`config.mk`:
```
export PLATFORM = asap7
export DESIGN_NAME = regfile_dump
export DESIGN_NICKNAME = d
export VERILOG_FILES = /design/src/rtl/regfile_dump.sv
export SDC_FILE = /design/constraint.sdc
export NUM_CORES = 1
export LEC_CHECK = 0
export BUFFER_PORTS_ARGS = -buffer_cell BUFx2_ASAP7_75t_R
export CORE_MARGIN = 0.75
export CORE_UTILIZATION = 40
export CORNER = TC
export CTS_BUF_LIST = BUFx8_ASAP7_75t_R BUFx16f_ASAP7_75t_R
export DETAILED_ROUTE_END_ITERATION = 10
export GPL_TIMING_DRIVEN = 0
export PLACE_DENSITY_LB_ADDON = 0.1
export SYNTH_ARGS = -nofsm -noshare
export SYNTH_HDL_FRONTEND = slang
export SYNTH_SLANG_ARGS = --single-unit
```
`constraint.sdc`:
```
# times in ps, capacitances in fF
create_clock -name clock -period 385 [get_ports clock]
set_input_delay 57.75 -clock clock [delete_from_list [all_inputs] [get_ports clock]]
set_output_delay 57.75 -clock clock [all_outputs]
set_load 0.5 [all_outputs]
```
`src/rtl/regfile_dump.sv`:
```
// Streams a contiguous (wrapping) range of register-file entries out over a
// valid/ready port, one word per READ+SEND pair, and reports their sum.
module regfile_dump #(
    parameter int DATA_W = 32,
    parameter int ADDR_W = 5
) (
    input  logic              clock,
    input  logic              reset,
    input  logic              start,
    input  logic              abort,
    input  logic [ADDR_W-1:0] first_reg,
    input  logic [ADDR_W-1:0] last_reg,
    output logic [ADDR_W-1:0] rd_add,
    input  logic [DATA_W-1:0] rd_data,
    output logic              out_valid,
    input  logic              out_ready,
    output logic [DATA_W-1:0] out_data,
    output logic [ADDR_W-1:0] out_index,
    output logic              busy,
    output logic              done,
    output logic [DATA_W-1:0] checksum
);

    typedef enum logic [1:0] {IDLE, READ, SEND, DONE} state_t;

    state_t            state, state_nxt;
    logic [ADDR_W-1:0] cur;
    logic [ADDR_W-1:0] last_q;
    logic [ADDR_W-1:0] rd_hold;
    logic [DATA_W-1:0] acc;
    logic              handshake;

    always_comb begin
        state_nxt = state;
        handshake = 1'b0;
        unique case (state)
            IDLE: if (start && !abort) state_nxt = READ;
            READ: state_nxt = abort ? IDLE : SEND;
            SEND: begin
                if (abort) begin
                    state_nxt = IDLE;
                end else if (out_ready) begin
                    handshake = 1'b1;
                    state_nxt = (cur == last_q) ? DONE : READ;
                end
            end
            DONE: state_nxt = IDLE;
        endcase
    end

    // An abort during DONE suppresses both the pulse and the checksum load.
    assign busy      = (state != IDLE);
    assign out_valid = (state == SEND);
    assign done      = (state == DONE) && !abort;
    assign rd_add    = (state == READ) ? cur : rd_hold;

    always_ff @(posedge clock) begin
        if (reset) begin
            state     <= IDLE;
            cur       <= '0;
            last_q    <= '0;
            rd_hold   <= '0;
            acc       <= '0;
            out_data  <= '0;
            out_index <= '0;
            checksum  <= '0;
        end else begin
            state <= state_nxt;
            unique case (state)
                IDLE: begin
                    if (start && !abort) begin
                        cur    <= first_reg;
                        last_q <= last_reg;
                        acc    <= '0;
                    end
                end
                READ: begin
                    rd_hold <= cur;
                    if (!abort) begin
                        out_data  <= rd_data;
                        out_index <= cur;
                    end
                end
                SEND: begin
                    if (handshake) begin
                        acc <= acc + out_data;
                        if (cur != last_q) cur <= cur + 1'b1;
                    end
                end
                DONE: begin
                    if (!abort) checksum <= acc;
                end
            endcase
        end
    end

endmodule
```
==> results.txt, run 1 <==
* Switch Pwr: 0.255 mW
- Counting cells, the worst reg-to-reg path comes to 10.
* Reg-to-Reg End: acc[30]
- M3 routed WL: 1430 µm
- Final weighted congestion in routability-driven placement: 0.554
- Slew Limit Fails: 0
- Counting along the longest clock path gives a buffer depth of 2.
* Sum of M4 wire segment lengths after detailed routing: 163 µm
- Relative to the synthesized area, the layout overhead comes to 17.6%.
- Unrepaired setup endpoints after global routing: yes
- Worst hold slack: 11.5 ps
- For the pin with the worst max-slew slack, the measured transition is 85.9 ps.
- Leaving out fill and tap cells, the most frequent cell in the layout is BUFx2.
* H-tree depth: 4
* Required time of the critical path: 454 ps
- Once layout is complete, the cells apart from fillers number 1,263.
- Port-buffer cells: 123
- Routed wire length: 2910 µm
- Std cell rows: 63
- In this run the static leakage power is 150 nW.
* Clock Power Share: 53.3%
- Initial cell density of the core: 40.6%
- Iteration count of the initial detailed-routing pass: 4
- Routed Antenna Nets: 0
- Largest net degree at the start of global routing: 17
* Int Pwr: 0.767 mW
* Worst VDD drop: 3840 µV
- Relative slew slack: 73.2%
- Clock skew after layout: 6.92 ps
- The worst path uses 99.4% of the clock period.
- Number of storage elements in the synthesis netlist: 118
- The HPWL after detailed placement is 2270 µm.
- Counting flops with an async set or reset pin after synthesis yields a share of 0%.
- Worst reg2reg setup slack: 2 ps
- In this run, post-CTS hold repair placed 0 buffers.
- After detailed routing, the number of remaining DRC violations is 0.
- Pin placement for this block handled 124 I/O pins.
- In the synthesized netlist the dominant register cell turns out to be DFFHQNx1.
- M4 capacity usage during global routing: 2.05%
- Startpoint class of the critical path: flip-flop
- After detailed routing, the number of vias per cell comes to 7.24.
- Arrival time of data at the critical path endpoint: 452 ps
- Worst R2R Start: out_data[0]
- Y dimension of the die: 18.7 µm
* Comb power frac: 9.0%
* Final-report setup violation count: 0
* Total GRT Usage: 10.2%
- 0 antenna diodes ended up in the layout.
- Class of the tightest hold or removal check: input pin to flip-flop
* Seq pwr share: 37.7%
- The flow ran to the end, and the final reports show no timing, DRC or antenna violations.
* M3 usage in global routing: 21.1%
* GRT busiest layer: M2
- Final global-route overflow total: 0
- Counting instances, the worst hold path has a depth of 3.
* Routed length on M2: 1260 µm
* Overall die area: 350 µm²
- After filler insertion, the fill cell instance count of the layout stands at 1,622.
- In this run, distinct cell masters in the synthesized netlist total 42.
- Global routing used 24.0% of the available M2 tracks.
* Global-route wire length before repair: 4380 µm
- Synthesized Nets: 1,019
* Max FO, Critical Path: 3
- The tree is rooted in a BUFx8.
- Fraction of layout instances using a drive strength above 1: 50.1%
* Total number of yosys warnings: 1
- Net switching is 25.0% of the power.
- The hold violation total from the final report came to 0.
- TritonCTS built the clock tree.
- Power, Total: 1.02 mW
* Element type at the critical path end: flip-flop
- Number of nets in the finished design: 1,172
- Post-synthesis cell area: 119 µm²
* Hold Path Sink: state[1]
- Power spread over the standard cell area amounts to 7340 nW/µm².
- Detailed-route via count: 9,141
* Most frequent cells in the layout: BUFx2, DFFHQNx1, INVx1, OA211x2, NAND2x1
- DRC violation total after the first TritonRoute iteration: 213
* Cts bufs inserted: 17
* Average size of a mapped cell: 0.122 µm²
- Routed length per placed instance: 2.31 µm
- In the synthesized netlist, the number of instances is 971.
- Top achievable clock speed: 2610 MHz
* Latest clock arrival within the worst-skew pair: 79 ps
- The tool flagged a number of max-cap violations equal to 0.
- Clock-pin slew was measured on the worst setup and hold paths at 13 ps.
- The clock period could shrink to 383 ps.
- Sinks on the clock net: 118
* Critical path start-end classification: flip-flop to flip-flop
- X dimension of the die: 18.7 µm
- In this run the most critical hold path is launched from abort.
- The number of global-route vias before repair was 8,408.
- In this run, placement finished with an instance count of 1,220.
* Sequential-to-total area share from yosys stat: 29.0%
- Core area: 292 µm²
## final cells by class
cell class / instances / area, µm² / area share (%)
Sequential cell: 118 / 34.4 / 24.7
Inverter: 112 / 4.93 / 3.54
Clock buffer: 19 / 5.95 / 4.27
Tap cell: 126 / 3.67 / 2.64
Clock inverter: 13 / 1.14 / 0.816
Buffer: 72 / 5.64 / 4.05
Timing Repair Buffer: 134 / 9.93 / 7.12
Multi-Input combinational cell: 669 / 73.7 / 52.9
## state kept, by name (all words and copies together) (netlist names)
signal,flops
acc,32
checksum,32
out_data,32
cur,5
last_q,5
out_index,5
rd_hold,5
state,2
## per-stage QoR
stage               instance area, µm²  worst slack, ps  utilization (%)  TNS [ps]
finish                             139             2.28             47.7         0
CTS                                139            -2.23             47.4     -2.75
global route                       139            -9.15             47.7     -40.3
detailed placement                 131            -16.8             44.9     -35.9
global placement                   131            -17.2             44.9     -39.0
floorplan                          119             15.2                -         0
## critical path, stage by stage (launching register included)
cell and delay, ps:
DFFHQNx1 56, NOR2x1 20, FAx1 28, MAJx2 40, OA221x2 38, OR4x1 53
AO31x2 28, AND2x4 22, OA21x2 26, AND5x1 26, OR4x1 32
## kinds of logic (layout without fill, tap and decap cells)
family | count (synthesis) | count (layout) | synth area share, %
simple gates | 327 | 327 | 25.4
compound gates | 266 | 266 | 26.7
buf+inv | 184 | 350 | 8.88
flops | 118 | 118 | 29.0
xor+xnor | 58 | 58 | 7.94
fa+ha+maj | 18 | 18 | 2.05
## repair_timing
action / 4_1_cts / 5_1_grt
setup buffers: 3 / 8
resized for setup: 3 / 3
pin swaps: 1 / 15
cloned: 0 / 0
endpoints found under the setup margin: 7 / 11
## how the worst max path moves through the flow
stage                startpoint       to  slack [ps]  depth (start not counted)
CTS                 out_data[1]  acc[30]          -2                         10
floorplan                acc[0]  acc[30]          15                         10
finish              out_data[0]  acc[30]           2                         10
global route             acc[0]  acc[24]          -9                         10
global placement         acc[0]  acc[30]         -17                         10
detailed placement       acc[0]  acc[30]         -17                         10
## power by group through the flow
stage | logic [mW] | registers [mW] | clock network, mW
after floorplan | 0.0670 | 0.394 | 0
after global placement | 0.0913 | 0.396 | 0
after detailed placement | 0.0914 | 0.396 | 0
after CTS | 0.0919 | 0.386 | 0.550
after global routing | 0.0969 | 0.386 | 0.565
final | 0.0918 | 0.386 | 0.545
## synth_stat cells, types with 7 or more instances
cell type,count,area (µm²)
AND2x2,41,3.59
AND3x1,27,2.36
AND4x1,17,1.74
AO21x1,30,2.62
AO221x1,14,2.04
AOI21x1,20,2.33
BUFx2,56,4.08
BUFx3,12,1.05
DFFHQNx1,118,34.4
INVx1,112,4.90
MAJx2,17,2.23
NAND2x1,89,7.79
NOR2x1,32,2.80
NOR3x1,7,1.12
OA211x2,92,10.7
OA21x2,52,5.31
OAI21x1,19,2.22
OAI22x1,9,1.31
OR2x2,63,5.51
OR3x1,27,2.36
OR4x1,12,1.22
XNOR2x2,25,4.01
XOR2x2,25,4.01
## per-layer routing
| metal | share of wire (%) | up-vias |
|---|---|---|
| M7 | 0 | - |
| M6 | 0 | 0 |
| M5 | 2.3 | 0 |
| M4 | 5.6 | 87 |
| M3 | 49 | 375 |
| M2 | 43 | 5054 |
| M1 | - | 3625 |
No activity file was read; power rests on OpenSTA's default activity.
==> inputs of run 2 (changes only) <==
--- a/config.mk
+++ b/config.mk
@@ -13,6 +13,7 @@
 export DETAILED_ROUTE_END_ITERATION = 10
 export GPL_TIMING_DRIVEN = 0
 export PLACE_DENSITY_LB_ADDON = 0.1
+export SETUP_SLACK_MARGIN = 20.0
 export SYNTH_ARGS = -nofsm -noshare
 export SYNTH_HDL_FRONTEND = slang
 export SYNTH_SLANG_ARGS = --single-unit
==> results.txt, run 2 (synthesis results as in run 1) <==
- STA classifies the critical path startpoint as a flip-flop.
* Final global-route overflow total: 0
* Cell family contributing the most delay on the critical path: compound AO/OA/AOI/OAI gates
* Initial cell density of the core: 40.6%
- Total GRT Usage: 10.4%
- In the final layout, flip-flops and latches occupy 34.4 µm².
* Clock skew after layout: 7.27 ps
- The filler cells instantiated in the layout total 1,639.
- Worst reg2reg setup slack: 7 ps
- Counting tap cells, the placed design contains a total of 1,220 instances.
- DRC violation total after the first TritonRoute iteration: 203
* Largest net degree at the start of global routing: 17
- Core area: 292 µm²
- The worst setup path is captured at a flip-flop.
- Reported max-cap violation count: 0
* Reg-to-Reg End: acc[26]
- Global routing consumed, on the M3 layer, 21.4% of the routing resources.
- Routed via count divided by cell count: 7.21
- M4 capacity usage during global routing: 2.03%
- Cell-by-cell listing of the critical path: NOR2x1, FAx1, MAJx2, OA221x2, OR4x1, AO31x2, BUFx3, AOI21x1, OR3x1, AO32x1, AO21x1
* Final weighted congestion in routability-driven placement: 0.554
- Routed Antenna Nets: 0
- The die covers 350 µm².
* Final worst path period share: 98.1%
* M2 Use GR: 24.5%
- Area after detailed placement: 131 µm²
- Most frequent cells in the layout: BUFx2, DFFHQNx1, INVx1, OA211x2, NAND2x1
* Max FO, Critical Path: 3
- Critical path start-end classification: flip-flop to flip-flop
* Slowest cell on crit path: DFFHQNx1
- For this run, the detailed router's first-pass iteration total came to 4.
- Final period demand of the worst path: 378 ps
- After detailed routing, the total wire length is 2940 µm.
- After detailed routing, the number of remaining DRC violations is 0.
- Measured against its own limit, the worst slew margin works out to 76.1%.
- Clk buf depth: 2
- For the worst-skew pair, the clock arrives at the later sink with an insertion delay of 79 ps.
- The worst register-to-register path begins at acc[0].
* Syn-to-layout area delta: 19.7%
* Clock-pin slew reported for the worst setup and hold paths after clock tree synthesis: 14 ps
- The library cell used most frequently in the layout, excluding fill and tap cells, is BUFx2.
- Post-DP HPWL: 2270 µm
- The count of cells in the finished layout, fillers not included, comes to 1,281.
* Sinks on the clock net: 118
* Unrepaired setup endpoints after global routing: yes
- CTS built an H-tree with a depth of 4.
- Cell at the root of the clock tree: BUFx8
- Counting cells, the worst reg-to-reg path comes to 11.
- In this run the most critical hold path is launched from abort.
- Class of the tightest hold or removal check: input pin to flip-flop
* Global-route wire length before repair: 4480 µm
- Worst path max stage delay: 58 ps
- Port-buffer cells: 123
- Outcome: completed
* Transition at the pin with the smallest max-transition slack: 76.4 ps
- The floorplan step set the die width to 18.7 µm.
- In this run the vertical extent of the chip is 18.7 µm.
- Top Registers: acc x32, checksum x32, out_data x32
- After detailed routing, the average wire length per cell comes to 2.30 µm.
* Areal power density over the cells: 7350 nW/µm²
* Cts bufs inserted: 17
- Of the cells placed in the final design, the portion with a size suffix greater than 1 is 51.3%.
- In the final layout, the multi-input gates occupy 73.8 µm².
* Number of nets in the finished design: 1,190
* Final sum of negative setup slack: 0 ps
* Number of global-route vias before repair: 8,627
* Final hold viol count: 0
* GRT busiest layer: M2
- Clock tree from TritonCTS: done
* Final-report setup violation count: 0
- Worst hold path depth: 3
- Final antenna diode count: 0
* Buf/Inv on CP: 1
- Detailed-route via count: 9,236
- Worst VDD drop: 4060 µV
- For the worst setup path, the data required time is 448 ps.
- In this run the static leakage power is 155 nW.
- The path with the worst hold slack has its endpoint at state[1].
- Based on the critical path, the design can be clocked at up to 2650 MHz.
- Data on the critical path arrives at its endpoint at 441 ps.
* Slew Limit Fails: 0
* Worst hold slack: 10.4 ps
* Cell area after layout: 142 µm²
- In this run the count of I/O pins placed on the die edge is 124.
- Std cell rows: 63
run 2: changes by cell type in the layout (fill, tap and decap cells not counted), moves of 2 or more:
cell / previous run / this run
INVx5: 4 / 2
BUFx2: 178 / 176
BUFx3: 24 / 42
INVx1: 111 / 109
INVx6: 3 / 6
BUFx6f: 1 / 3
run 2: worst max-delay path by stage:
stage / slack (ps) / startpoint / to / depth (start not counted)
final: 7 / acc[0] / acc[26] / 11
after global routing: -5 / acc[0] / acc[26] / 11
after CTS: 2 / acc[0] / acc[26] / 11
after detailed placement: -13 / acc[0] / acc[30] / 10
after global placement: -13 / acc[0] / acc[30] / 10
after floorplan: 19 / acc[0] / acc[30] / 10
run 2: through the flow:
step	setup WS [ps]	power [mW]	util, %
CTS	1.96	1.05	48.1
global route	-5.14	1.07	48.6
floorplan	18.7	0.461	-
finish	7.24	1.04	48.6
global placement	-13.4	0.487	44.9
detailed placement	-13.0	0.487	44.9
run 2: cell type report:
cell class	count	area share (%)
buffer	72	4.04
clock buffer	19	4.19
clock inverter	13	1.24
inverter	112	3.49
multi-input combinational	669	52.0
sequential	118	24.3
tap	126	2.59
timing repair buffer	152	8.15
run 2: report_power, final:
group	switching [mW]	internal [mW]
logic	0.0467	0.0460
registers	0.00801	0.377
clock network	0.216	0.349
total	0.271	0.772
run 2: repair_timing:
action / in CTS / in global routing
gates resized for setup: 9 / 6
pin swaps: 27 / 27
endpoints found under the setup margin: 18 / 20
hold buffers: 0 / 0
setup buffers: 17 / 12
run 2: metal layers:
| metal | vias to the layer above | wire length (µm) |
|---|---|---|
| M3 | 373 | 1450 |
| M2 | 5114 | 1250 |
| M7 | - | 0 |
| M5 | 0 | 69 |
| M1 | 3663 | - |
| M6 | 0 | 0 |
| M4 | 86 | 170 |
run 2: tightest hold or removal path, delay by kind of cell:
kind	cells	cell delay [ps]
AND/OR/NAND/NOR	1	17
buffers and inverters	2	26
==> inputs of run 3 (changes only) <==
--- a/config.mk
+++ b/config.mk
@@ -6,7 +6,7 @@
 export NUM_CORES = 1
 export LEC_CHECK = 0
 export BUFFER_PORTS_ARGS = -buffer_cell BUFx2_ASAP7_75t_R
-export CORE_MARGIN = 0.75
+export CORE_MARGIN = 1.5
 export CORE_UTILIZATION = 40
 export CORNER = TC
 export CTS_BUF_LIST = BUFx8_ASAP7_75t_R BUFx16f_ASAP7_75t_R
==> results.txt, run 3 (synthesis results as in run 1) <==
- Final period demand of the worst path: 389 ps
* Relative slew slack: 76.0%
* Final hold viol count: 0
- Most frequent cells in the layout: BUFx2, DFFHQNx1, INVx1, OA211x2, NAND2x1
- Routed via count divided by cell count: 7.29
* M3 routed WL: 1480 µm
- Clock-pin slew reported for the worst setup and hold paths after clock tree synthesis: 12 ps
- Overall die area: 409 µm²
- Global-route wire length before repair: 4580 µm
- Counting along the longest clock path gives a buffer depth of 2.
- Across every metal layer, demand over resource in global routing totals 9.00%.
- Reported max-cap violation count: 0
- In this run the critical register-to-register path is captured at acc[30].
- Data arrives at the worst endpoint at 459 ps.
- In this run the horizontal extent of the chip is 20.2 µm.
- Worst hold path depth: 3
- Final critical-path setup slack: -4.23 ps
* Final weighted congestion in routability-driven placement: 0.557
- Setup total negative slack on the finished layout was measured at -4.97 ps.
- Routed Antenna Nets: 0
- The min-delay analysis places its worst path in the category input pin to flip-flop.
- Final global-route overflow total: 0
- 0 antenna diodes ended up in the layout.
- Detailed-route via count: 9,308
* Cell at the root of the clock tree: BUFx8
- Fraction of layout instances using a drive strength above 1: 51.2%
- Setup repair after global routing could not meet its margin everywhere.
- Max FO, Critical Path: 3
- The worst hold path begins at abort.
* Layout fillers: 1,645
- Buffers inserted to repair hold after CTS numbered 0.
* Number of placed I/O pins: 124
- STA classifies the critical path endpoint as a flip-flop.
- For this block, the initial DRC count from the detailed router was 244.
- H-tree depth: 4
* Final worst path period share: 101%
* Top Registers: acc x32, checksum x32, out_data x32
* Sum of M4 wire segment lengths after detailed routing: 197 µm
- Worst slack at placement: -15.0 ps
- The later pin in the worst-skew pair is clocked with a latency of 80 ps.
- For this design, the sink count on the clock tree is 118.
* Largest net degree at the start of global routing: 17
- DRC violation count after routing: 0
* Most common cell after layout, fill and taps aside: BUFx2
* Cts bufs inserted: 17
* Routed length on M2: 1290 µm
* Startpoint class of the critical path: flip-flop
* M3 usage in global routing: 18.4%
* GRT busiest layer: M2
- Counting cells, the worst reg-to-reg path comes to 10.
- Violated checks: setup timing
* Clock tree from TritonCTS: done
- The HPWL after detailed placement is 2360 µm.
* Port-buffer cells: 123
- The floorplan step set the die height to 20.2 µm.
- Initial cell density of the core: 40.6%
- Worst VDD drop: 3910 µV
- Outcome: finished with violations
- Cell area after layout: 141 µm²
- For hold timing, the worst endpoint is state[1].
- Required time of the critical path: 454 ps
- Core area: 292 µm²
- Iteration count of the initial detailed-routing pass: 4
* Top achievable clock speed: 2570 MHz
- Number of global-route vias before repair: 8,479
- Compared with the post-synthesis result, the final layout area differs by 19.2%.
- For the pin with the worst max-slew slack, the measured transition is 76.9 ps.
- Setup violations remaining at the end of the flow were counted as 2.
* Worst reg2reg setup slack: -4 ps
* Area after detailed placement: 131 µm²
* Areal power density over the cells: 7370 nW/µm²
- In this run the core area contains 63 standard-cell rows.
* Worst R2R Start: out_data[0]
* Static power due to leakage: 154 nW
- Routed wire length: 3050 µm
* Critical path start-end classification: flip-flop to flip-flop
- For this run, global-route usage on M4 was measured as 2.39%.
* Slew Limit Fails: 0
- Clock skew after layout: 8.21 ps
- Routed length per placed instance: 2.39 µm
- For this run, the post-layout net count is 1,187.
- For this run, global-route usage on M2 was measured as 20.7%.
==> run 3: final cells by class <==
cell class                      instances  area [µm²]  share of cell area [%]
Clock inverter                          9       0.714                   0.506
Inverter                              112        4.96                    3.51
Tap cell                              126        3.67                    2.60
Timing Repair Buffer                  149        11.2                    7.96
Sequential cell                       118        34.4                    24.4
Buffer                                 72        5.76                    4.08
Clock buffer                           22        6.62                    4.69
Multi-Input combinational cell        669        73.9                    52.3
==> run 3: layer usage <==
metal / up-vias / share of wire [%]
M1: 3656 / -
M4: 100 / 6.5
M2: 5149 / 42
M7: - / 0
M6: 0 / 0
M5: 0 / 2.7
M3: 403 / 49
==> run 3: repair_timing <==
item / 4_1_cts / 5_1_grt
resized for setup: 10 / 6
setup endpoints to repair: 19 / 22
pin swaps: 21 / 17
setup buffers: 14 / 12
==> run 3: worst max-delay path by stage <==
stage                      from       to  cells after the start
floorplan                acc[0]  acc[30]                     10
global placement         acc[0]  acc[30]                     10
detailed placement       acc[0]  acc[30]                     10
CTS                 out_data[0]  acc[30]                     10
global route        out_data[0]  acc[30]                     10
finish              out_data[0]  acc[30]                     10
==> run 3: critical path, cell delays in order (launching register included) <==
cell and delay (ps):
DFFHQNx1 59, NOR2x1 20, FAx1 28, MAJx2 41, OA221x2 37, OR4x1 54, AO31x2 28, AND2x4 20
OA21x2 27, AND5x1 27, OR4x1 35
==> run 3: power breakdown <==
group	internal (mW)	switching, mW
logic	0.0457	0.0465
clock network	0.372	0.191
registers	0.378	0.00802
==> run 3: metrics by stage <==
stage                     hold slack (ps)  instances  total power [mW]  utilization (%)
final                                11.6       1277              1.04             48.4
after global routing                 8.31       1277              1.07             48.4
after CTS                            7.69       1265              1.05             47.9
after detailed placement             67.9       1220             0.487             44.9
after global placement               67.4       1220             0.487             44.9
after floorplan                      65.0        971             0.461                -
